This run uses the IHP SG13G2 PDK with a modified .lib file. The gates' delay, capacitance and power values were changed, so the results differ from those of the original IHP SG13G2. The other PDK files (.lef, .gds, wire RC) are unchanged.

$ cat src/rtl/uart_tx_gen2.sv
`default_nettype none
// ============================================================================
// uart_tx_gen2 : UART transmitter with input FIFO, runtime prescaler,
//                optional parity and one/two stop bits; frames run back to back.
// Revision     : 1.0
// ============================================================================
module uart_tx_gen2 #(
  parameter int DATA_WIDTH = 8,
  parameter int PRESCALE_W = 16,
  parameter int FIFO_DEPTH = 4
) (
  input  logic                          clk,
  input  logic                          rst,
  input  logic [DATA_WIDTH-1:0]         data,
  input  logic                          data_valid,
  output logic                          data_ready,
  input  logic                          parity_en,
  input  logic                          parity_type,
  input  logic                          stop_bits,
  input  logic [PRESCALE_W-1:0]         prescale,
  output logic                          out,
  output logic                          busy,
  output logic                          done,
  output logic [$clog2(FIFO_DEPTH):0]   fifo_count
);

  localparam int PTR_W = $clog2(FIFO_DEPTH);
  localparam int CNT_W = PTR_W + 1;
  localparam int BIT_W = $clog2(DATA_WIDTH);

  typedef enum logic [2:0] {
    S_IDLE   = 3'd0,
    S_START  = 3'd1,
    S_DATA   = 3'd2,
    S_PARITY = 3'd3,
    S_STOP   = 3'd4
  } state_t;

  // FIFO storage and bookkeeping
  logic [DATA_WIDTH-1:0] mem_q [FIFO_DEPTH];
  logic [PTR_W-1:0]      wr_ptr_q, wr_ptr_d;
  logic [PTR_W-1:0]      rd_ptr_q, rd_ptr_d;
  logic [CNT_W-1:0]      count_q, count_d;
  logic                  push;
  logic                  pop;
  logic                  fifo_empty;
  logic [DATA_WIDTH-1:0] rd_word;

  // Transmitter state
  state_t                state_q, state_d;
  logic [PRESCALE_W-1:0] timer_q, timer_d;
  logic [PRESCALE_W-1:0] period_q, period_d;
  logic [BIT_W-1:0]      bit_q, bit_d;
  logic                  stop2nd_q, stop2nd_d;
  logic [DATA_WIDTH-1:0] shift_q, shift_d;
  logic                  par_bit_q, par_bit_d;
  logic                  par_en_q, par_en_d;
  logic                  stop2_q, stop2_d;
  logic                  out_q, out_d;
  logic                  busy_q, busy_d;
  logic                  done_q, done_d;

  logic                  timer_last;
  logic                  start_frame;
  logic [PRESCALE_W-1:0] prescale_eff;

  assign data_ready   = (count_q < CNT_W'(FIFO_DEPTH));
  assign push         = data_valid && data_ready;
  assign fifo_empty   = (count_q == '0);
  assign rd_word      = mem_q[rd_ptr_q];
  assign prescale_eff = (prescale == '0) ? PRESCALE_W'(1) : prescale;
  assign timer_last   = (timer_q == (period_q - PRESCALE_W'(1)));

  assign out        = out_q;
  assign busy       = busy_q;
  assign done       = done_q;
  assign fifo_count = count_q;

  always_comb begin
    wr_ptr_d = wr_ptr_q;
    rd_ptr_d = rd_ptr_q;
    count_d  = count_q;
    if (push) wr_ptr_d = wr_ptr_q + PTR_W'(1);
    if (pop)  rd_ptr_d = rd_ptr_q + PTR_W'(1);
    case ({push, pop})
      2'b10:   count_d = count_q + CNT_W'(1);
      2'b01:   count_d = count_q - CNT_W'(1);
      default: count_d = count_q;
    endcase
  end

  always_comb begin
    state_d     = state_q;
    period_d    = period_q;
    bit_d       = bit_q;
    stop2nd_d   = stop2nd_q;
    shift_d     = shift_q;
    par_bit_d   = par_bit_q;
    par_en_d    = par_en_q;
    stop2_d     = stop2_q;
    out_d       = out_q;
    busy_d      = busy_q;
    done_d      = 1'b0;
    pop         = 1'b0;
    start_frame = 1'b0;
    timer_d     = (state_q == S_IDLE || timer_last) ? '0 : timer_q + PRESCALE_W'(1);

    case (state_q)
      S_IDLE: begin
        out_d       = 1'b1;
        busy_d      = 1'b0;
        start_frame = !fifo_empty;
      end
      S_START: begin
        if (timer_last) begin
          state_d = S_DATA;
          bit_d   = '0;
          out_d   = shift_q[0];
        end
      end
      S_DATA: begin
        if (timer_last) begin
          if (bit_q == BIT_W'(DATA_WIDTH - 1)) begin
            if (par_en_q) begin
              state_d = S_PARITY;
              out_d   = par_bit_q;
            end else begin
              state_d   = S_STOP;
              stop2nd_d = 1'b0;
              out_d     = 1'b1;
            end
          end else begin
            bit_d   = bit_q + BIT_W'(1);
            shift_d = shift_q >> 1;
            out_d   = shift_d[0];
          end
        end
      end
      S_PARITY: begin
        if (timer_last) begin
          state_d   = S_STOP;
          stop2nd_d = 1'b0;
          out_d     = 1'b1;
        end
      end
      S_STOP: begin
        if (timer_last) begin
          if (stop2_q && !stop2nd_q) begin
            stop2nd_d = 1'b1;
          end else begin
            done_d = 1'b1;
            if (!fifo_empty) begin
              start_frame = 1'b1;
            end else begin
              state_d = S_IDLE;
              busy_d  = 1'b0;
              out_d   = 1'b1;
            end
          end
        end
      end
      default: begin
        state_d = S_IDLE;
        out_d   = 1'b1;
        busy_d  = 1'b0;
      end
    endcase

    // Frame launch: parity is taken from the popped word, config frozen here
    if (start_frame) begin
      pop       = 1'b1;
      shift_d   = rd_word;
      par_bit_d = (^rd_word) ^ parity_type;
      par_en_d  = parity_en;
      stop2_d   = stop_bits;
      period_d  = prescale_eff;
      timer_d   = '0;
      state_d   = S_START;
      out_d     = 1'b0;
      busy_d    = 1'b1;
    end
  end

  always_ff @(posedge clk) begin
    if (rst) begin
      wr_ptr_q  <= '0;
      rd_ptr_q  <= '0;
      count_q   <= '0;
      state_q   <= S_IDLE;
      timer_q   <= '0;
      period_q  <= PRESCALE_W'(1);
      bit_q     <= '0;
      stop2nd_q <= 1'b0;
      shift_q   <= '0;
      par_bit_q <= 1'b0;
      par_en_q  <= 1'b0;
      stop2_q   <= 1'b0;
      out_q     <= 1'b1;
      busy_q    <= 1'b0;
      done_q    <= 1'b0;
    end else begin
      wr_ptr_q  <= wr_ptr_d;
      rd_ptr_q  <= rd_ptr_d;
      count_q   <= count_d;
      state_q   <= state_d;
      timer_q   <= timer_d;
      period_q  <= period_d;
      bit_q     <= bit_d;
      stop2nd_q <= stop2nd_d;
      shift_q   <= shift_d;
      par_bit_q <= par_bit_d;
      par_en_q  <= par_en_d;
      stop2_q   <= stop2_d;
      out_q     <= out_d;
      busy_q    <= busy_d;
      done_q    <= done_d;
    end
  end

  always_ff @(posedge clk) begin
    if (!rst && push) begin
      mem_q[wr_ptr_q] <= data;
    end
  end

endmodule
`default_nettype wire
$ cat config.mk
export PLATFORM = ihp-sg13g2
export DESIGN_NAME = uart_tx_gen2
export DESIGN_NICKNAME = d
export VERILOG_FILES = /design/src/rtl/uart_tx_gen2.sv
export SDC_FILE = /design/constraint.sdc
export NUM_CORES = 1
export LEC_CHECK = 0
export BUFFER_PORTS_ARGS = -buffer_cell sg13g2_buf_2
export CORE_UTILIZATION = 39
export CTS_BUF_LIST = sg13g2_buf_4 sg13g2_buf_8
export CTS_CLUSTER_SIZE = 6
export DETAILED_ROUTE_END_ITERATION = 8
export LIB_FILES = /design/modified/sg13g2_stdcell_typ_1p20V_25C.lib
export PLACE_DENSITY = 0.61
export SLEW_MARGIN = 20
export SYNTH_ARGS = -nofsm -noshare
export SYNTH_HDL_FRONTEND = slang
export SYNTH_SLANG_ARGS = --single-unit
$ cat constraint.sdc
create_clock -name clk -period 1.3 [get_ports clk]
set_input_delay 0.39 -clock clk [delete_from_list [all_inputs] [get_ports clk]]
set_output_delay 0.39 -clock clk [all_outputs]
set_load 0.01 [all_outputs]
$ cat ihp-sg13g2_excerpts/config.mk
# Excerpt of ihp-sg13g2/config.mk
# A value set with ?= is a default, which the design's own settings replace.
export DONT_USE_CELLS += \
sg13g2_lgcp_1 \
sg13g2_sighold \
sg13g2_slgcp_1 \
sg13g2_dfrbp_2
export IO_PLACER_V ?= Metal2
export IO_PLACER_H ?= Metal3
export CORE_MARGIN ?= 17.5
export PLACE_DENSITY ?= 0.65
export MIN_ROUTING_LAYER    ?= Metal2
export MAX_ROUTING_LAYER    ?= Metal5
$ cat ihp-sg13g2_excerpts/tech.lef
# Excerpt of ihp-sg13g2/lef/sg13g2_tech.lef
LAYER Metal2
  TYPE ROUTING ;
  DIRECTION VERTICAL ;
  PITCH 0.48 ;
  WIDTH 0.20 ;
END Metal2
LAYER Metal3
  TYPE ROUTING ;
  DIRECTION HORIZONTAL ;
  PITCH 0.42 ;
  WIDTH 0.20 ;
END Metal3
LAYER Metal4
  TYPE ROUTING ;
  DIRECTION VERTICAL ;
  PITCH 0.48 ;
  WIDTH 0.20 ;
END Metal4
LAYER Metal5
  TYPE ROUTING ;
  DIRECTION HORIZONTAL ;
  PITCH 0.42 ;
  WIDTH 0.20 ;
END Metal5
# Excerpt of ihp-sg13g2/lef/sg13g2_stdcell.lef
SITE CoreSite
  CLASS CORE ;
  SIZE 0.48 BY 3.78 ;
END CoreSite
$ cat ihp-sg13g2_excerpts/setRC.tcl
# Excerpt of ihp-sg13g2/setRC.tcl
# kohm/um and pF/um, for estimates until the routed wires are extracted.
set_layer_rc -layer Metal2 -resistance 2.53519E-03 -capacitance 1.69121E-04
set_layer_rc -layer Metal3 -resistance 1.54329E-03 -capacitance 1.82832E-04
set_layer_rc -layer Metal4 -resistance 6.31424E-04 -capacitance 1.66454E-04
set_layer_rc -layer Metal5 -resistance 6.84051E-04 -capacitance 8.57431E-05
set_wire_rc -signal -resistance 2.07259E-03 -capacitance 1.73072E-04
set_wire_rc -clock -resistance 2.48603E-03 -capacitance 1.44812E-04
$ cat ihp-sg13g2_excerpts/modified/cells.lib
/* Modified .lib (not the original IHP SG13G2 values) */
/* An excerpt, not the whole library; the values are the modified ones that the flow read. Cells:
   for some kinds of gate, the type with the most total area after synthesis (run 1). It also covers
   part of the worst setup path after layout (run 1). Delay tables are given for some arcs of that
   path, cut to the rows and columns near its slews and loads. Of an arc's conditions, only those
   that set its delay on the path are kept. The other tables are samples, cut to their first index
   points. Other cells, attributes and tables are omitted. */
/* /design/modified/sg13g2_stdcell_typ_1p20V_25C.lib (modified) */
library (sg13g2_stdcell_typ_1p20V_25C) {
  delay_model : table_lookup;
  capacitive_load_unit (1,pf);
  leakage_power_unit : "1pW";
  time_unit : "1ns";
  voltage_unit : "1V";
  input_threshold_pct_fall : 50;
  input_threshold_pct_rise : 50;
  nom_voltage : 1.2;
  output_threshold_pct_fall : 50;
  output_threshold_pct_rise : 50;
  slew_lower_threshold_pct_fall : 20;
  slew_lower_threshold_pct_rise : 20;
  slew_upper_threshold_pct_fall : 80;
  slew_upper_threshold_pct_rise : 80;
  power_lut_template (POWER_7x7ds1) {
    variable_1 : input_transition_time;
    variable_2 : total_output_net_capacitance;
  }
  lu_table_template (TIMING_DELAY_7x7ds1) {
    variable_1 : input_net_transition;
    variable_2 : total_output_net_capacitance;
  }
  power_lut_template (passive_POWER_7x1ds1) {
    variable_1 : input_transition_time;
  }
  cell (sg13g2_a21oi_1) {
    area : 9.072;
    cell_leakage_power : 64.1071;
    pin (Y) {
      direction : "output";
      function : "!((A1*A2)+B1)";
      timing () {
        related_pin : "A1";
        timing_sense : negative_unate;
        timing_type : combinational;
        cell_rise (TIMING_DELAY_7x7ds1) {
          index_1 ("0.0186, 0.0966");
          index_2 ("0.001, 0.0234, 0.039");
          values ( \
            "0.0351826, 0.134027, 0.201552", \
            "0.0544859, 0.158371, 0.226214" \
          );
        }
      }
    }
    pin (A1) {
      direction : "input";
      capacitance : 0.00283308;
      rise_capacitance : 0.00280676;
      fall_capacitance : 0.0028594;
    }
    pin (A2) {
      direction : "input";
      capacitance : 0.00286652;
      rise_capacitance : 0.00291007;
      fall_capacitance : 0.00282297;
    }
    pin (B1) {
      direction : "input";
      capacitance : 0.00270559;
      rise_capacitance : 0.00277187;
      fall_capacitance : 0.00263932;
    }
  }
  cell (sg13g2_and4_1) {
    area : 14.5152;
    cell_leakage_power : 126.084;
    pin (X) {
      direction : "output";
      function : "(A*B*C*D)";
      timing () {
        related_pin : "B";
        timing_sense : positive_unate;
        timing_type : combinational;
        cell_rise (TIMING_DELAY_7x7ds1) {
          index_1 ("0.0186, 0.0966");
          index_2 ("0.001, 0.0234");
          values ( \
            "0.0714465, 0.118046", \
            "0.0879458, 0.134705" \
          );
        }
      }
    }
    pin (A) {
      direction : "input";
      capacitance : 0.00194321;
      rise_capacitance : 0.00193225;
      fall_capacitance : 0.00195417;
    }
    pin (B) {
      direction : "input";
      capacitance : 0.00204655;
      rise_capacitance : 0.00207481;
      fall_capacitance : 0.00201827;
    }
    pin (C) {
      direction : "input";
      capacitance : 0.00204278;
      rise_capacitance : 0.00207868;
      fall_capacitance : 0.00200688;
    }
    pin (D) {
      direction : "input";
      capacitance : 0.0020493;
      rise_capacitance : 0.00209294;
      fall_capacitance : 0.00200565;
    }
  }
  cell (sg13g2_buf_2) {
    area : 9.072;
    pin (X) {
      direction : "output";
      function : "A";
      timing () {
        related_pin : "A";
        timing_sense : positive_unate;
        timing_type : combinational;
        cell_fall (TIMING_DELAY_7x7ds1) {
          index_1 ("0.0186, 0.0966");
          index_2 ("0.001, 0.0468, 0.078");
          values ( \
            "0.0561639, 0.112763, 0.14509", \
            "0.0895424, 0.147337, 0.179742" \
          );
        }
      }
    }
    pin (A) {
      direction : "input";
      capacitance : 0.00235733;
      rise_capacitance : 0.0023967;
      fall_capacitance : 0.00231797;
    }
  }
  cell (sg13g2_buf_8) {
    area : 23.5872;
    cell_leakage_power : 457.175;
    pin (X) {
      direction : "output";
      function : "A";
    }
    pin (A) {
      direction : "input";
      capacitance : 0.0077092;
      rise_capacitance : 0.00783797;
      fall_capacitance : 0.00758045;
    }
  }
  cell (sg13g2_dfrbpq_1) {
    area : 48.9888;
    cell_leakage_power : 331.835;
    pin (Q) {
      direction : "output";
      function : "IQ";
    }
    pin (CLK) {
      direction : "input";
      capacitance : 0.00238192;
      rise_capacitance : 0.00255364;
      fall_capacitance : 0.00218159;
      internal_power () {
        rise_power (passive_POWER_7x1ds1) {
          index_1 ("0.0186, 0.0966");
          values ( \
            "0.0110468, 0.0106605" \
          );
        }
      }
    }
    pin (D) {
      direction : "input";
      capacitance : 0.00122087;
      rise_capacitance : 0.0012122;
      fall_capacitance : 0.00122956;
    }
    pin (RESET_B) {
      direction : "input";
      capacitance : 0.00437453;
      rise_capacitance : 0.00438307;
      fall_capacitance : 0.00436741;
    }
    ff (IQ,IQN) {
      clear : "RESET_B'";
      clocked_on : "CLK";
      next_state : "D";
    }
  }
  cell (sg13g2_dfrbpq_2) {
    area : 50.8032;
    pin (Q) {
      direction : "output";
      function : "IQ";
      timing () {
        related_pin : "CLK";
        timing_sense : non_unate;
        timing_type : rising_edge;
        cell_fall (TIMING_DELAY_7x7ds1) {
          index_1 ("0.0186, 0.0966");
          index_2 ("0.001, 0.0468");
          values ( \
            "0.0950737, 0.130626", \
            "0.116493, 0.152004" \
          );
        }
      }
    }
    pin (CLK) {
      direction : "input";
      capacitance : 0.00238999;
      rise_capacitance : 0.002562;
      fall_capacitance : 0.00218931;
    }
    pin (D) {
      direction : "input";
      capacitance : 0.00122402;
      rise_capacitance : 0.00121546;
      fall_capacitance : 0.00123259;
    }
    pin (RESET_B) {
      direction : "input";
      capacitance : 0.00441242;
      rise_capacitance : 0.00442133;
      fall_capacitance : 0.004405;
    }
    ff (IQ,IQN) {
      clear : "RESET_B'";
      clocked_on : "CLK";
      next_state : "D";
    }
  }
  cell (sg13g2_inv_1) {
    area : 5.4432;
    cell_leakage_power : 42.8422;
    pin (Y) {
      direction : "output";
      function : "!(A)";
      timing () {
        related_pin : "A";
        timing_sense : negative_unate;
        timing_type : combinational;
        cell_rise (TIMING_DELAY_7x7ds1) {
          index_1 ("0.0186, 0.0966, 0.174");
          index_2 ("0.001, 0.0234");
          values ( \
            "0.0121332, 0.0500892", \
            "0.0235017, 0.0751536", \
            "0.029181, 0.0950077" \
          );
        }
      }
    }
    pin (A) {
      direction : "input";
      capacitance : 0.00240866;
      rise_capacitance : 0.00245213;
      fall_capacitance : 0.0023652;
    }
  }
  cell (sg13g2_mux2_1) {
    area : 18.144;
    cell_leakage_power : 219.242;
    pin (X) {
      direction : "output";
      function : "(!S*A0)+(S*A1)";
      timing () {
        related_pin : "S";
        timing_sense : negative_unate;
        timing_type : combinational;
        when : "(A0 * !A1)";
        cell_fall (TIMING_DELAY_7x7ds1) {
          index_1 ("0.0186, 0.0966");
          index_2 ("0.001, 0.0234, 0.039");
          values ( \
            "0.0845503, 0.124857, 0.146895", \
            "0.104915, 0.145178, 0.16729" \
          );
        }
      }
      internal_power () {
        related_pin : "S";
        rise_power (POWER_7x7ds1) {
          index_1 ("0.0186, 0.0966");
          index_2 ("0.001, 0.0234");
          values ( \
            "0.00735218, 0.00766047", \
            "0.0072782, 0.00757085" \
          );
        }
      }
    }
    pin (A0) {
      direction : "input";
      capacitance : 0.0025303;
      rise_capacitance : 0.00256894;
      fall_capacitance : 0.00249165;
    }
    pin (A1) {
      direction : "input";
      capacitance : 0.002625;
      rise_capacitance : 0.00266348;
      fall_capacitance : 0.00258651;
    }
    pin (S) {
      direction : "input";
      capacitance : 0.00459578;
      rise_capacitance : 0.0046379;
      fall_capacitance : 0.00455367;
    }
  }
  cell (sg13g2_nand2_1) {
    area : 7.2576;
    cell_leakage_power : 67.4338;
    pin (Y) {
      direction : "output";
      function : "!(A*B)";
    }
    pin (A) {
      direction : "input";
      capacitance : 0.00204901;
      rise_capacitance : 0.00207862;
      fall_capacitance : 0.0020194;
    }
    pin (B) {
      direction : "input";
      capacitance : 0.00211447;
      rise_capacitance : 0.00219818;
      fall_capacitance : 0.00203074;
    }
  }
  cell (sg13g2_nand4_1) {
    area : 10.8864;
    pin (Y) {
      direction : "output";
      function : "!(A*B*C*D)";
      timing () {
        related_pin : "C";
        timing_sense : negative_unate;
        timing_type : combinational;
        cell_fall (TIMING_DELAY_7x7ds1) {
          index_1 ("0.0186, 0.0966, 0.174");
          index_2 ("0.001, 0.0234");
          values ( \
            "0.0506814, 0.164553", \
            "0.0670976, 0.183745", \
            "0.0785683, 0.200429" \
          );
        }
      }
    }
    pin (A) {
      direction : "input";
      capacitance : 0.00203843;
      rise_capacitance : 0.00206075;
      fall_capacitance : 0.0020161;
    }
    pin (B) {
      direction : "input";
      capacitance : 0.00213734;
      rise_capacitance : 0.00220596;
      fall_capacitance : 0.00206872;
    }
    pin (C) {
      direction : "input";
      capacitance : 0.00215064;
      rise_capacitance : 0.00222828;
      fall_capacitance : 0.002073;
    }
    pin (D) {
      direction : "input";
      capacitance : 0.00212953;
      rise_capacitance : 0.0022161;
      fall_capacitance : 0.00204297;
    }
  }
  cell (sg13g2_nor2_1) {
    area : 7.2576;
    cell_leakage_power : 97.0205;
    pin (Y) {
      direction : "output";
      function : "!(A+B)";
    }
    pin (A) {
      direction : "input";
      capacitance : 0.00276702;
      rise_capacitance : 0.00274108;
      fall_capacitance : 0.00279295;
    }
    pin (B) {
      direction : "input";
      capacitance : 0.00265634;
      rise_capacitance : 0.00272342;
      fall_capacitance : 0.00258926;
    }
  }
  cell (sg13g2_nor2_2) {
    area : 10.8864;
    pin (Y) {
      direction : "output";
      function : "!(A+B)";
      timing () {
        related_pin : "B";
        timing_sense : negative_unate;
        timing_type : combinational;
        cell_rise (TIMING_DELAY_7x7ds1) {
          index_1 ("0.0186, 0.0966");
          index_2 ("0.001, 0.0234, 0.039");
          values ( \
            "0.0326139, 0.104283, 0.152224", \
            "0.0541641, 0.139904, 0.188921" \
          );
        }
      }
    }
    pin (A) {
      direction : "input";
      capacitance : 0.00528102;
      rise_capacitance : 0.00523942;
      fall_capacitance : 0.00532263;
    }
    pin (B) {
      direction : "input";
      capacitance : 0.00509993;
      rise_capacitance : 0.00523352;
      fall_capacitance : 0.00496633;
    }
  }
  cell (sg13g2_o21ai_1) {
    area : 9.072;
    cell_leakage_power : 138.038;
    pin (Y) {
      direction : "output";
      function : "!((A1+A2)*B1)";
      timing () {
        related_pin : "A1";
        timing_sense : negative_unate;
        timing_type : combinational;
        cell_rise (TIMING_DELAY_7x7ds1) {
          index_1 ("0.0186, 0.0966");
          index_2 ("0.001, 0.0234, 0.039");
          values ( \
            "0.0374312, 0.125231, 0.185351", \
            "0.053395, 0.143378, 0.203656" \
          );
        }
      }
    }
    pin (A1) {
      direction : "input";
      capacitance : 0.00360756;
      rise_capacitance : 0.00370667;
      fall_capacitance : 0.00350844;
    }
    pin (A2) {
      direction : "input";
      capacitance : 0.00357444;
      rise_capacitance : 0.00377447;
      fall_capacitance : 0.00337442;
    }
    pin (B1) {
      direction : "input";
      capacitance : 0.0034343;
      rise_capacitance : 0.00353059;
      fall_capacitance : 0.00333801;
    }
  }
  cell (sg13g2_or4_1) {
    area : 14.5152;
    cell_leakage_power : 131.556;
    pin (X) {
      direction : "output";
      function : "(A+B+C+D)";
      timing () {
        related_pin : "B";
        timing_sense : positive_unate;
        timing_type : combinational;
        cell_fall (TIMING_DELAY_7x7ds1) {
          index_1 ("0.0186, 0.0966");
          index_2 ("0.001, 0.0234, 0.039");
          values ( \
            "0.165006, 0.244115, 0.28164", \
            "0.189144, 0.268396, 0.306087" \
          );
        }
      }
    }
    pin (A) {
      direction : "input";
      capacitance : 0.00263961;
      rise_capacitance : 0.00265304;
      fall_capacitance : 0.00262617;
    }
    pin (B) {
      direction : "input";
      capacitance : 0.00254709;
      rise_capacitance : 0.0025829;
      fall_capacitance : 0.0025113;
    }
    pin (C) {
      direction : "input";
      capacitance : 0.00251368;
      rise_capacitance : 0.00256568;
      fall_capacitance : 0.00246169;
    }
    pin (D) {
      direction : "input";
      capacitance : 0.00242994;
      rise_capacitance : 0.0025363;
      fall_capacitance : 0.00232357;
    }
  }
  cell (sg13g2_tiehi) {
    area : 7.2576;
    cell_leakage_power : 53.4208;
    pin (L_HI) {
      direction : "output";
      function : "1";
    }
  }
  cell (sg13g2_xnor2_1) {
    area : 14.5152;
    cell_leakage_power : 126.599;
    pin (Y) {
      direction : "output";
      function : "!(A^B)";
      timing () {
        related_pin : "A";
        timing_sense : non_unate;
        timing_type : combinational;
        cell_rise (TIMING_DELAY_7x7ds1) {
          index_1 ("0.0186, 0.0966, 0.174");
          index_2 ("0.001, 0.0234, 0.039");
          values ( \
            "0.0429729, 0.147268, 0.218314", \
            "0.0647309, 0.172681, 0.244014", \
            "0.0782473, 0.19463, 0.26658" \
          );
        }
      }
      internal_power () {
        related_pin : "B";
        rise_power (POWER_7x7ds1) {
          index_1 ("0.0186, 0.0966, 0.174");
          index_2 ("0.001, 0.0234");
          values ( \
            "0.00843194, 0.0083969", \
            "0.00807452, 0.00824163", \
            "0.00808043, 0.0082564" \
          );
        }
      }
    }
    pin (A) {
      direction : "input";
      capacitance : 0.00444121;
      rise_capacitance : 0.00446743;
      fall_capacitance : 0.00441499;
    }
    pin (B) {
      direction : "input";
      capacitance : 0.00401976;
      rise_capacitance : 0.00403659;
      fall_capacitance : 0.00400294;
    }
  }
}
The following results are with the modified .lib, not the original.
== Word-level counts from Yosys, hierarchy flattened ==
Memories as Yosys holds them, arrays and structs flattened. A register that Yosys moved wholly into a read port is not among the register bits.
Cells that the tools add are included.

* $lt $le $gt $ge: 1
* Reductions and logical operators: 27
* Multiplexer cells: 52
* $add $sub $neg: 7
* Bitwise gates (word level): 4
* Equal/unequal tests: 28

{| class="wikitable"
|+ Operators by type and width
! operator !! count
|-
| $mux W3 || 11
|-
| $mux W8 || 4
|-
| $mux W1 || 27
|-
| $ne A2 B2 Y1 const B || 12
|-
| $ne A3 B3 Y1 const B || 7
|-
| $add A16 B1 Y16 const B || 1
|-
| $eq A16 B16 Y1 || 1
|-
| $logic_not A16 Y1 || 1
|-
| $mux W16 || 1
|-
| $reduce_and A8 Y1 || 2
|-
| $sub A16 B1 Y16 const B || 1
|-
| $pmux W3 S5 || 1
|-
| $pmux W3 S2 || 2
|-
| $reduce_or A3 Y1 || 3
|-
| $reduce_and A4 Y1 || 2
|-
| $reduce_bool A2 Y1 || 4
|-
| $reduce_xor A8 Y1 || 1
|-
| $reduce_and A7 Y1 || 1
|-
| $add A3 B1 Y3 const B || 2
|-
| $eq A3 B2 Y1 const B || 2
|-
| $eq A3 B3 Y1 const B || 2
|-
| $logic_not A3 Y1 || 2
|-
| $reduce_and A6 Y1 || 1
|-
| $add A2 B1 Y2 const B || 2
|-
| other kinds (18) || 26
|}

* Bits in writable memories: 32
* Memories kept: 1
* Output and inout bits: 7
* Register bits after elaboration: 60

{| class="wikitable"
|+ Memory list
! name !! depth !! bits a word !! read ports !! clocked after memory_dff !! wr ports !! line !! text
|-
| mem_q || 4 || 8 || 1 || 1 || 1 || 40 || <nowiki>logic [DATA_WIDTH-1:0] mem_q [FIFO_DEPTH];</nowiki>
|}

== Depth between registers and ports, before layout ==
Gate-level depths: netlist (run 1).

* Depth in word-level cells: 8
* Gate-level depth with buffers: 12
* Mapped depth without buffers: 8

== Least setup slack after synthesis (run 1) ==
No wires, ideal clock.

* Path type: register to register
* Start: reg period_q[0]
* End: reg count_q[1], in the netlist fifo_count[1]
* Data required time: 1.234 ns
* Slack: 0.105 ns
* Stages on the path, launching flop included: 12
* Setup time: 0.066 ns
* Buffers on the path: 3
* Data arrival time: 1.129 ns
* Period minus slack after synthesis: 1.195 ns
* Cell sequence: dfrbpq_1 > buf_8 > or3_1 > nor4_2 > and3_1 > buf_8 > mux2_2 > nand3b_1 > o21ai_1 > buf_8 > or4_1 > nand4_1

* Word-level cells in the longest chain between the ends: 7
* Elaborated cells between the ends (all ways): 9
* Those cells by class: add/sub (1); eq/ne (3); mux (4); reduce/logical (1)

{| class="wikitable"
|+ RTL lines
! what !! line !! text
|-
| start, declared || 52 || <nowiki>logic [PRESCALE_W-1:0] period_q, period_d;</nowiki>
|-
| start signal, assigned || 207 || <nowiki>period_q <= period_d;</nowiki>
|-
| $sub A16 B1 Y16 * || 72 || <nowiki>assign timer_last = (timer_q == (period_q - PRESCALE_W'(1)));</nowiki>
|-
| $eq A16 B16 Y1 * || 72 ||
|-
| $mux W1 * || 147 || <nowiki>if (timer_last) begin</nowiki>
|-
| $pmux W1 S2 * || 108 || <nowiki>case (state_q)</nowiki>
|-
| $mux W1 * || 170 || <nowiki>if (start_frame) begin</nowiki>
|-
| $eq A2 B1 Y1 or $eq A2 B2 Y1 (tied branches) || 85 || <nowiki>case ({push, pop})</nowiki>
|-
| $pmux W3 S2 or $reduce_bool A2 Y1 (tied branches) || - ||
|-
| end signal, assigned || 204 || <nowiki>count_q <= count_d;</nowiki>
|-
| end, declared || 43 || <nowiki>logic [CNT_W-1:0] count_q, count_d;</nowiki>
|}

Mark *: on every way between the ends. The rest lies on a longest branch, timed or not.
A chain may end at the register's enable or synchronous reset.

== Worst setup path in the final report (run 1) ==
* Start: reg period_q[6]
* End: reg state_q[1]

* Word-level cells in the longest chain between the ends: 5
* Elaborated cells between the ends (all ways): 10
* Those cells by class: add/sub (1); eq/ne (5); mux (2); reduce/logical (2)

{| class="wikitable"
|+ RTL lines
! what !! line !! text
|-
| $sub A16 B1 Y16 * || 72 ||
|-
| $eq A16 B16 Y1 * || 72 ||
|-
| $mux W1 || 147 ||
|-
| $pmux W1 S2 || 108 ||
|-
| $reduce_or A2 Y1 (no source line) || - ||
|-
| end signal, assigned || 205 || <nowiki>state_q <= state_d;</nowiki>
|-
| end, declared || 50 || <nowiki>state_t state_q, state_d;</nowiki>
|}

Marked as above.

== Use of the excerpt's cells after synthesis (run 1) ==
{| class="wikitable"
|+ Instances and area
! cell type !! count !! area (µm²)
|-
| dfrbpq_1 || 94 || 4,604.9
|-
| mux2_1 || 40 || 725.8
|-
| xnor2_1 || 23 || 333.8
|-
| nand2_1 || 44 || 319.3
|-
| a21oi_1 || 32 || 290.3
|-
| nor2_1 || 36 || 261.3
|-
| buf_8 || 9 || 212.3
|-
| o21ai_1 || 16 || 145.2
|-
| and4_1 || 6 || 87.1
|-
| inv_1 || 12 || 65.3
|-
| nand4_1 || 6 || 65.3
|-
| or4_1 || 4 || 58.1
|-
| nor2_2 || 2 || 21.8
|-
| buf_2 || 2 || 18.1
|-
| tiehi || 1 || 7.3
|-
| other types (22) || 201 || 2,335.0
|-
| all cells || 528 || 9,550.9
|}

== Slew, load and delay along the final worst setup path (run 1) ==
With extracted wires. A load is pins plus wire; the timer also models wire resistance, so a delay can differ from the table's value at that load.

* Path type: register to register
* Clock arrival at the launching flip-flop: 0.2026 ns

{| class="wikitable"
|+ Arc by arc
! cell type !! arc !! transitions !! input wire delay (ns) !! input transition (ns) !! fanout !! load capacitance (pF) !! cell delay (ns)
|-
| dfrbpq_2 || CLK to Q || rise to fall || 0.0000 || 0.0261 || 3 || 0.0136 || 0.1068
|-
| or4_1 || B to X || fall to fall || 0.0002 || 0.0193 || 2 || 0.0114 || 0.2020
|-
| buf_1 || A to X || fall to fall || 0.0001 || 0.0616 || 1 || 0.0032 || 0.0702
|-
| nor2_1 || B to Y || fall to rise || 0.0000 || 0.0200 || 1 || 0.0055 || 0.0658
|-
| mux2_1 || S to X || rise to fall || 0.0000 || 0.0695 || 2 || 0.0110 || 0.1157
|-
| nor2_1 || A to Y || fall to rise || 0.0002 || 0.0346 || 1 || 0.0029 || 0.0607
|-
| nand4_1 || C to Y || rise to fall || 0.0000 || 0.0468 || 2 || 0.0087 || 0.0960
|-
| buf_2 || A to X || fall to fall || 0.0001 || 0.0829 || 2 || 0.0118 || 0.0973
|-
| buf_8 || A to X || fall to fall || 0.0001 || 0.0296 || 8 || 0.0381 || 0.0746
|-
| nor2_2 || B to Y || fall to rise || 0.0008 || 0.0268 || 5 || 0.0170 || 0.0869
|-
| buf_2 || A to X || rise to rise || 0.0001 || 0.0932 || 2 || 0.0087 || 0.0955
|-
| and4_1 || B to X || rise to rise || 0.0001 || 0.0294 || 1 || 0.0070 || 0.0861
|-
| nor4_2 || D to Y || rise to fall || 0.0001 || 0.0294 || 1 || 0.0023 || 0.0298
|}

* Data arrival time: 1.3919 ns
* Data required time: 1.4276 ns
* Slack: 0.0356 ns

The following results are with the modified .lib, not the original.
==> results.txt, run 1 <==
- Outcome: finished, violations left
- Failing checks: max-fanout violations
- Global routing finished with a remaining overflow of 0.
* Worst Setup Slack, final: around 0.036 ns
- The multi-input combinational cells in the finished layout cover a total of 4520 um^2.
- The floorplan has between 40 and 50 rows.
- Post-placement setup slack: -0.0655 ns
- Data arrives at the worst endpoint at 1.39 ns.
* Final net count: approximately 730
- For this design, the slowest cell found on the critical path is sg13g2_or4_1.
- Number of sinks handled by clock tree synthesis: 94
* Critical Path Max Stage Delay: 0.20 ns
- Ratio of cells with drive above 1 in the final layout: between 10% and 20%
- Maximum clock skew at final layout: 0.00824 ns
* Estimated wirelength of the detail-placed design: 12.1 mm
- Number of hold-slack violations in the final timing report: 0
- Number of synthesized register bits: 94
* Global router's overall resource usage: 6.19%
- Post-synthesis to final-layout area growth: 20.2%
- In this run the cell area of the synthesized design comes to 9550 um^2.
- Std-Cell Core Area: 24200 um^2
* DR DRC count: 0
* Initial core utilization: 39.5%
- Across the whole layout, storage elements account for 4610 um^2.
- Initial DRT Pass Iterations: 4
* Global-route wire length before repair: 26.2 mm
- Count of max-cap constraint violations: 0
- In this run the tightest slew margin relative to its limit is 89.7%.
- Entering global routing, the biggest net connects 17 pins.
- During I/O placement, the number of pins put on the boundary was 37.
- The library cells used most frequently in the layout, excluding fill and tap cells, are sg13g2_tiehi (94), sg13g2_dfrbpq_1 (92), sg13g2_buf_2 (47), sg13g2_mux2_1 (40), sg13g2_buf_1 (38).
- Floorplan die area: between 30000 and 40000 um^2
* H-tree level count: 4
* Cell count of the worst reg-to-reg path: 12
* Well-tap cell count: 0
- Total via count after detailed routing: 3977
- 0 antenna diodes ended up in the layout.
* Worst path required time: roughly 1.4 ns
- Area of all placed cells without fillers: 11500 um^2
* Deepest clock path buffer count: 2
* Critical Path End Type: flop
- Number of antenna violations at the first check in global routing: 0
* Tightest Hold Check Type: reg -> reg
* Remaining antenna violation count after routing: 0
- The signal on the critical path passes through or4_1, buf_1, nor2_1, mux2_1, nor2_1, nand4_1, buf_2, buf_8, nor2_2, buf_2, and4_1, nor4_2.
- After synthesis, the largest area contributor takes up 48.2% of total cell area.
- Each instance of the synthesized netlist takes up on average around 18 um^2.
* Placer's final routability congestion estimate: 0.468
* Area of placed instances: ~10000 um^2
* Wirelength, routed: roughly 16 mm
* Transition time at the pin with the least slew margin: 0.257 ns
- Yosys top cell by area: sg13g2_dfrbpq_1
- In this run, the number of DRC markers left after iteration 0 of detailed routing was 180.
- For this run, the number of Yosys warnings is 1.
* Maximum ir drop on the vdd rail: 15.1 mV
* X dimension of the die: 191 um
- Ranked by total cell area, the synthesized netlist is headed by sg13g2_dfrbpq_1 (48%), sg13g2_mux2_1 (7.6%), sg13g2_xnor2_1 (3.5%), sg13g2_nand2_1 (3.3%), sg13g2_mux4_1 (3.2%).
- Fill cells in the final layout number 1426.
* Clock network latency to the later pin of the worst-skew pair: around 0.21 ns
* Via count of the first global-routing pass: 4185
* Total CTS buffers: 17
- The most used flip-flop cell after synthesis is sg13g2_dfrbpq_1.
- Final hold analysis gives a worst-case slack of 0.160 ns.
* Count of unique library cells instantiated by Yosys: 37
- The library cell used most frequently in the layout, excluding fill and tap cells, is sg13g2_tiehi.
- Clock tree from TritonCTS: built
- Total design power: 0.0115 W
- The worst setup path is of the reg -> reg kind.
- Setup repair after global routing could not meet its margin everywhere.
* Clock root buffer: sg13g2_buf_8
- Min Tclk post-route: 1.26 ns
* Number of max-fanout violations in the final report: 1
- In this run the power density over the cells is 1000 nW/um^2.
- Setup violation total in the final timing report: 0
- Final Cycle Share: 97.3%
* Max-slew violation total from the final report: 0
- For this run, the top clock speed supported by timing is around 790 MHz.
- Counting instances, the worst hold path has a depth of 2.
- Post-synthesis cell count: 528
- In this run the tool buffered the top-level ports with 36 buffer cells.
- Worst Path Max Fanout: 8
- Height of the chip: around 190 um
* Leakage Power: 755 nW
- Dividing the detail-routed wire length by the instance count gives roughly 23 um.
* Clock transition at the register clock pins on the worst setup and hold paths after CTS: 0.03 ns
- Type of element launching the critical path: flop
- Sequential elements use between 40 and 50% of the synthesized area.
- In the routed layout, each cell is associated on average with a via count of 5.66.
[state kept, by name, summed over array words and instances, names as in the netlist, named ones only]
signal,flops
busy,1
par_en_q,1
bit_q,3
stop2_q,1
out,1
state_q,3
period_q,16
mem_q,32
timer_q,16
done,1
shift_q,8
wr_ptr_q,2
fifo_count,3
stop2nd_q,1
par_bit_q,1
rd_ptr_q,2
[kinds of logic after synthesis]
group | Yosys count | synth area share, %
simple gates | 236 | 23.2
buf+inv | 52 | 5.85
flops | 94 | 48.2
mux | 49 | 11.0
other cells | 1 | 0.0760
compound gates | 56 | 5.60
xor+xnor | 40 | 6.08
[timing repair]
action | CTS | global route
hold buffers | 0 | 0
resized for setup | 13 | 56
hold endpoints to repair | 0 | 0
endpoints found under the setup margin | 28 | 53
setup buffers | 9 | 16
pin swaps | 6 | 30
[Yosys cell counts (all sizes together) (17+ instances only)]
cell	n
nor2	38
nand3b	17
nand3	29
mux2	41
a21oi	33
buf	40
nand2b	32
xor2	17
xnor2	23
nand2	44
dfrbpq	94
nor2b	18
[path summary, 6_finish.rpt]
| kind | start | slack, ns | to |
|---|---|---|---|
| setup reg to reg | period_q[6] | 0.04 | state_q[1] |
| setup / recovery | period_q[6] | 0.04 | state_q[1] |
| hold reg to reg | stop2nd_q | 0.16 | stop2nd_q |
| hold / removal | stop2nd_q | 0.16 | stop2nd_q |
[worst max-delay path: cells and delay by family, from the launching register on]
kind	cells	cell delay [ns]
AND/OR/NAND/NOR	7	0.64
buffers and inverters	4	0.34
multiplexers	1	0.12
flip-flops	1	0.11
[metrics by stage]
stage / TNS (ns) / utilization, % / std cells
CTS: -0.0417 / 45.4 / 687
detailed placement: -0.610 / 43.1 / 659
finish: 0 / 47.5 / 703
global route: -1.10 / 47.5 / 703
floorplan: 0 / - / 621
global placement: 0 / 43.1 / 659
[routing by layer]
metal   routed length, um  global-route usage, %
Metal3               6770                   9.60
Metal5                 18                      0
Metal2               9010                   15.8
Metal4                452                 0.0366
[report_power, final]
group	internal [W]	switching, W
Combinational	0.00268	0.00193
Clock	0.000795	0.000652
Sequential	0.00509	0.000380
[area by class of cell]
cell class                      count  share of cell area [%]
Tie cell                           94                    5.94
Multi-Input combinational cell    381                    39.4
Timing Repair Buffer              103                    10.4
Clock inverter                      2                  0.0948
Clock buffer                       17                    3.49
Inverter                           12                   0.569
Sequential cell                    94                    40.1
(Power assumes the default switching activity.)
==> run 2: changes to the inputs <==
- CORE_UTILIZATION: 39 -> 35
- PLACE_DENSITY: 0.61 -> 0.54
- clock period: 1.3 -> 1.2 ns (I/O delays scaled with it)
The following results are with the modified .lib, not the original.
==> run 2 against run 1 <==
Compared with the run above:
- the run ends with max-fanout violations, negative setup slack unresolved
- sequential power up 8.0%
- clock skew down 0.0034 ns
- first-iteration DRC count down 6.1%
- core utilization down 5.1 points
- register-to-register slack worse by 0.13 ns
- combinational power down 5.2%
- critical path depth unchanged
- power up 3.1%
- largest power group unchanged
==> results.txt, run 2 (same netlist as run 1, synthesis figures left out) <==
- Global-route wire length before repair: 25.7 mm
* Drt via density: between 5 and 6
* Achievable frequency: 774 MHz
* Number of max-fanout violations in the final report: 1
- Port buffering added 36 buffers.
- Entering global routing, the biggest net connects 17 pins.
- Worst Path Max Fanout: 7
- The run finished, with violations left.
* Placer's final routability congestion estimate: 0.459
* Path type of the worst setup path: reg -> reg
* Total via count after detailed routing: 4012
- Type of element launching the critical path: flop
* Worst path required time: 1.34 ns
- Wire length per cell: 22.5 um
* Height of the chip: 200 um
- Failing checks: max-fanout violations, negative setup slack
* Initial core utilization: 35.7%
- CTS saw between 90 and 100 sinks.
- The tightest min-delay check is of the reg -> reg type.
- VDD sags by at most 34.3 mV.
- Wirelength, routed: 16.1 mm
* Worst Path Arrival: between 1 and 1.5 ns
- The repair_antennas step left the layout with diodes totalling 0.
* Floorplan die area: between 40000 and 50000 um^2
* Highest-count cells in the layout ignoring fill and taps: sg13g2_tiehi (94), sg13g2_dfrbpq_1 (93), sg13g2_buf_2 (54), sg13g2_buf_1 (50), sg13g2_nand2_1 (42)
- The register with the most flip-flops in the final layout is mem_q.
- Final Cycle Share: 108%
* Number of violations reported at the end of detailed-routing iteration 0: 169
- The die is roughly 200 um wide.
- Setup violations remaining at the end of the flow were counted as 40.
* Global router's overall resource usage: 5.57%
- Remaining antenna violation count after routing: 0
- Routed Metal4 length: 195 um
- The number of hold violations in the final report is 0.
- Clock network latency to the later pin of the worst-skew pair: 0.21 ns
- The worst register-to-register path begins at period_q[3].
* Ratio of cells with drive above 1 in the final layout: between 10% and 20%
- Registers with the most flip-flops: mem_q x32, period_q x16, timer_q x16
- The wire-length estimate of the detail-placed layout is 12.2 mm.
- Flip-flop count of the largest register, all copies and words added: 32
- The core region is 26800 um^2.
- Final standard cell count with taps included and fillers excluded: 714
- I/O pin cnt: 37
* Total CTS buffers: 17
* Well-tap cell count: 0
- In this run the number of H-tree levels came out at 4.
* Leading cell type in the layout, fill and taps excluded: sg13g2_tiehi
* Critical Path End Type: flop
* Std-Cell Rows: 43
- DR WL Metal3: 6.84 mm
* Count of max-cap constraint violations: 0
- The worst path in the final design needs a cycle of 1.29 ns, including I/O delays and setup.
- Clock transition at the register clock pins on the worst setup and hold paths after CTS: ~0.03 ns
* Clock tree from TritonCTS: built
* Maximum clock skew at final layout: 0.00488 ns
- Worst Setup Slack, final: -0.0914 ns
* GR Overflow Total: 0
* Routed length on Metal2: 9.04 mm
* Deepest clock path buffer count: 2
- The via count of the first global-routing pass is a little over 4000.
- The startpoint identified for the worst hold timing path is busy.
* Leakage Power: between 900 and 1000 nW
- Initial DRT Pass Iterations: 4
- Post-synthesis to final-layout area growth: 18.8%
- RSZ-0062 raised after global routing: true
- Crit path launch: period_q[3]
* Number of placed cells counting well taps: 679
- At the pin with the least slew margin, the transition time is 0.223 ns.
* Final net count: 744
- Worst slew slack as a fraction of its limit: about 91%
* Clock root buffer: sg13g2_buf_8
- For this design the ratio of total power to cell area is about 1000 nW/um^2.
- The tightest hold path in the finished design has a slack of 0.165 ns.
* DR DRC count: 0
* Number of antenna violations at the first check in global routing: 0
- Max-slew violation total from the final report: 0
run 2: cell types whose count changed in the layout (fill, tap and decap cells not counted), sizes merged:
cell,previous run,this run
buf,120,131
run 2: worst max-delay path: stages, from the launching register on:
cell and delay, ns:
sg13g2_dfrbpq_2 0.11, sg13g2_or4_1 0.21, sg13g2_nor4_2 0.09, sg13g2_buf_2 0.12, sg13g2_buf_1 0.07, sg13g2_a22oi_1 0.04
sg13g2_nand3b_1 0.08, sg13g2_nand4_1 0.06, sg13g2_buf_4 0.11, sg13g2_buf_1 0.07, sg13g2_nor3_2 0.03, sg13g2_nor4_2 0.12
sg13g2_mux2_1 0.11
run 2: per-stage QoR:
| stage | instance area (um^2) | TNS, ns | utilization [%] | total power, W | worst slack, ns |
|---|---|---|---|---|---|
| after floorplan | 10200 | 0 | - | 0.00902 | 0.00517 |
| after global placement | 10600 | -0.579 | 39.7 | 0.00976 | -0.0307 |
| after detailed placement | 10600 | -2.29 | 39.7 | 0.00985 | -0.0716 |
| after CTS | 11300 | -2.19 | 42.1 | 0.0118 | -0.0672 |
| after global routing | 11300 | -6.99 | 42.4 | 0.0126 | -0.165 |
| final | 11300 | -1.49 | 42.4 | 0.0119 | -0.0914 |
run 2: final cells by class:
class	count	area [um^2]
fillers	1649	15400
flip-flops and latches	94	4610
multi-input cells	381	4470
repair buffers	114	1110
tie cells	94	682
clock buffers	17	401
inverters	12	65.3
clock inverters	2	10.9
run 2: final timing paths:
path,to,cells after the start,slack (ns)
worst max-delay path,state_q[0],12,-0.09
worst min-delay path,busy,2,0.16
worst min register to register,busy,2,0.16
worst max register to register,state_q[0],12,-0.09
run 2: what timing repair did:
item | in CTS | in global routing
hold buffers | 0 | 0
endpoints found under the setup margin | 53 | 59
pin swaps | 32 | 4
setup buffers | 13 | 4
hold endpoints to repair | 0 | 0
resized for setup | 30 | 5
run 2: metal layers:
layer   GRT usage, %  part of all wire [%]  vias to the layer above
Metal1             -                     -                     2168
Metal2          14.2                    56                     1785
Metal3          8.67                    42                       55
Metal4             0                   1.2                        4
Metal5             0                  0.11                        -
run 2: power by group:
part	internal [W]	total, W	switching (W)
Sequential	0.00551	0.00591	0.000400
Combinational	0.00240	0.00437	0.00196
Clock	0.000861	0.00160	0.000737
==> run 3: changes to the inputs <==
- BUFFER_PORTS_ARGS: -buffer_cell sg13g2_buf_2 -> default
- DONT_BUFFER_PORTS: default -> 1
- PLACE_DENSITY: 0.54 -> 0.52
The following results are with the modified .lib, not the original.
==> run 3 against run 2 <==
Compared with the run above:
- the run still ends with max-fanout violations, negative setup slack unresolved
- hold slack gained 0.0051 ns
- worst setup slack gained 0.012 ns
- design area grew 0.21%
- clock power is essentially flat
- core utilization grew 0.088 points
- first-iteration DRC count grew 33%
- global-route usage is essentially flat
- power grew 7.7%
- sequential power is essentially flat
==> results.txt, run 3 (same netlist as run 1, synthesis figures left out) <==
* Tightest Hold Check Type: reg -> reg
- In the global route stage, Metal2 resource usage came out at a little over an eighth.
* Global routing Metal4 resource utilization: less than 1%
- Final net count: 706
- Total power divided by cell area: approximately 1100 nW/um^2
- Drt via density: 5.73
- Min Tclk post-route: 1.28 ns
* Clock tree from TritonCTS: built
* Global router's overall resource usage: ~5.6%
- In this run the static leakage power is 916 nW.
* Total via count after detailed routing: 3875
- Registers with the most flip-flops: mem_q x32, period_q x16, timer_q x16
- Setup slack on the critical path of the routed design comes to -0.0794 ns.
* Highest-count cells in the layout ignoring fill and taps: sg13g2_tiehi (94), sg13g2_dfrbpq_1 (91), sg13g2_buf_8 (41), sg13g2_buf_1 (41), sg13g2_mux2_1 (40)
* Post-synthesis to final-layout area growth: 19.1%
- The number of antenna violations at the first check in global routing is 0.
* Most flops, register: mem_q
* Floorplan die area: roughly 40000 um^2
* Remaining antenna violation count after routing: 0
* Wire length per cell: around 24 um
- On the final layout, the worst clock skew is 0.00356 ns.
- Transition time at the pin with the least slew margin: 0.227 ns
- Measured against its own limit, the worst slew margin works out to 90.9%.
* Number of hold-slack violations in the final timing report: 0
- Setup slack of the worst register-to-register path: -0.08 ns
- Worst Path Max Fanout: 8
- The number of pins with negative max-slew slack in the final report is 0.
- The longest clock path from root to sink contains 2 buffers.
* Initial core utilization: a little over a third
* Clock network latency to the later pin of the worst-skew pair: 0.20 ns
- DR DRC count: 0
* Path type of the worst setup path: reg -> reg
* Setup violation total in the final timing report: 52
* Estimated wirelength of the detail-placed design: approximately 12 mm
- Worst path required time: between 1 and 1.5 ns
- Failing checks: max-fanout violations, negative setup slack
- I/O pin cnt: 37
* Count of input and output buffers: 0
* Well-tap cell count: 0
* Flip-flop count of the largest register, all copies and words added: 32
- In this run, the number of DRC markers left after iteration 0 of detailed routing was 224.
- The clock tree synthesis step divided the H-tree into 4 levels.
- The number of max-fanout violations in the final report was 1.
* Total of hold buffers inserted after clock tree synthesis: 0
- Number of sinks handled by clock tree synthesis: 94
- Grt peak-use layer: Metal2
- For this run, the top clock speed supported by timing is 782 MHz.
* Via count of the first global-routing pass: 4010
* Global routing usage on Metal3: a little under a tenth
- In the final layout, the share of cells above drive strength 1 is 15.7%.
- Type of element launching the critical path: flop
* Worst Path Arrival: approximately 1.4 ns
- Maximum ir drop on the vdd rail: 16.1 mV
* Post-placement setup slack: -0.114 ns
* Height of the chip: around 200 um
- The library cell used most frequently in the layout, excluding fill and tap cells, is sg13g2_tiehi.
- After clock tree synthesis, the clock-pin slew on the worst setup and hold paths is 0.03 ns.
* Area of all placed cells without fillers: 11400 um^2
- Std-Cell Core Area: 26800 um^2
- Diodes inserted: 0
* Placer's final routability congestion estimate: 0.466
- Final standard cell count with taps included and fillers excluded: 676
- Once placement finished, the instance area stood at 10400 um^2.
- Std-Cell Rows: 43
- Wirelength, routed: 16.2 mm
- The first global-routing pass estimated 25.5 mm of wire.
- Final Cycle Share: 107%
- Initial DRT Pass Iterations: 4
- RSZ-0062 raised after global routing: true
- Count of max-cap constraint violations: 0
* Clock root buffer: sg13g2_buf_8
- Entering global routing, the biggest net connects between 40 and 50 pins.
- The die is about 200 um wide.
* Number of placed cells counting well taps: 636
- The total overflow left after global routing is 0.
- Outcome: finished, violations left
- The worst setup path is captured at a flop.
* Total CTS buffers: 17
==> run 3: changes by cell type in the layout (fill, tap and decap cells not counted), sizes merged <==
cell / previous run / this run
buf: 131 / 93
==> run 3: layout make-up <==
class | instances | area (um^2)
flip-flops and latches | 94 | 4610
fillers | 1619 | 15400
multi-input cells | 381 | 4570
tie cells | 94 | 682
clock buffers | 17 | 401
repair buffers | 76 | 1040
clock inverters | 2 | 10.9
inverters | 12 | 65.3
==> run 3: timing repair <==
item,in CTS,in global routing
setup buffers,8,15
cloned,0,0
setup endpoints to repair,59,59
gates resized for setup,45,32
pin swaps,48,16
==> run 3: critical path, stage by stage, from the launching register on <==
cell	delay, ns
sg13g2_dfrbpq_2	0.11
sg13g2_or3_1	0.16
sg13g2_nor4_2	0.13
sg13g2_buf_2	0.12
sg13g2_nand3b_1	0.06
sg13g2_o21ai_1	0.03
sg13g2_nand4_1	0.13
sg13g2_buf_8	0.12
sg13g2_nor2_2	0.13
sg13g2_buf_1	0.11
sg13g2_a22oi_1	0.05
sg13g2_a21oi_1	0.06
==> run 3: report_power, final <==
part / internal (W) / switching, W
Sequential: 0.00551 / 0.000416
Clock: 0.000861 / 0.000709
Combinational: 0.00312 / 0.00216
Total: 0.00950 / 0.00329
==> run 3: through the flow <==
stage          utilization [%]  TNS (ns)  power (W)  hold WS [ns]
4_1_cts                   41.5     -2.51     0.0123         0.170
6_report                  42.5     -2.01     0.0128         0.170
5_1_grt                   42.5     -7.53     0.0135         0.178
3_5_place_dp              38.7     -4.09     0.0102         0.162
3_3_place_gp              38.7     -2.20     0.0101         0.156
2_1_floorplan                -         0    0.00902         0.146
==> run 3: routing by layer <==
metal | wire (um) | vias to the layer above | share of wire, %
Metal1 | - | 2102 | -
Metal2 | 8810 | 1747 | 54
Metal3 | 7230 | 26 | 45
Metal4 | 126 | 0 | 0.78
Metal5 | 0 | - | 0
==> run 3: final timing paths <==
kind | from | end | cells past startpoint
max | period_q[2] | state_q[2] | 11
min | par_bit_q | par_bit_q | 2
max reg2reg | period_q[2] | state_q[2] | 11
min reg2reg | par_bit_q | par_bit_q | 2
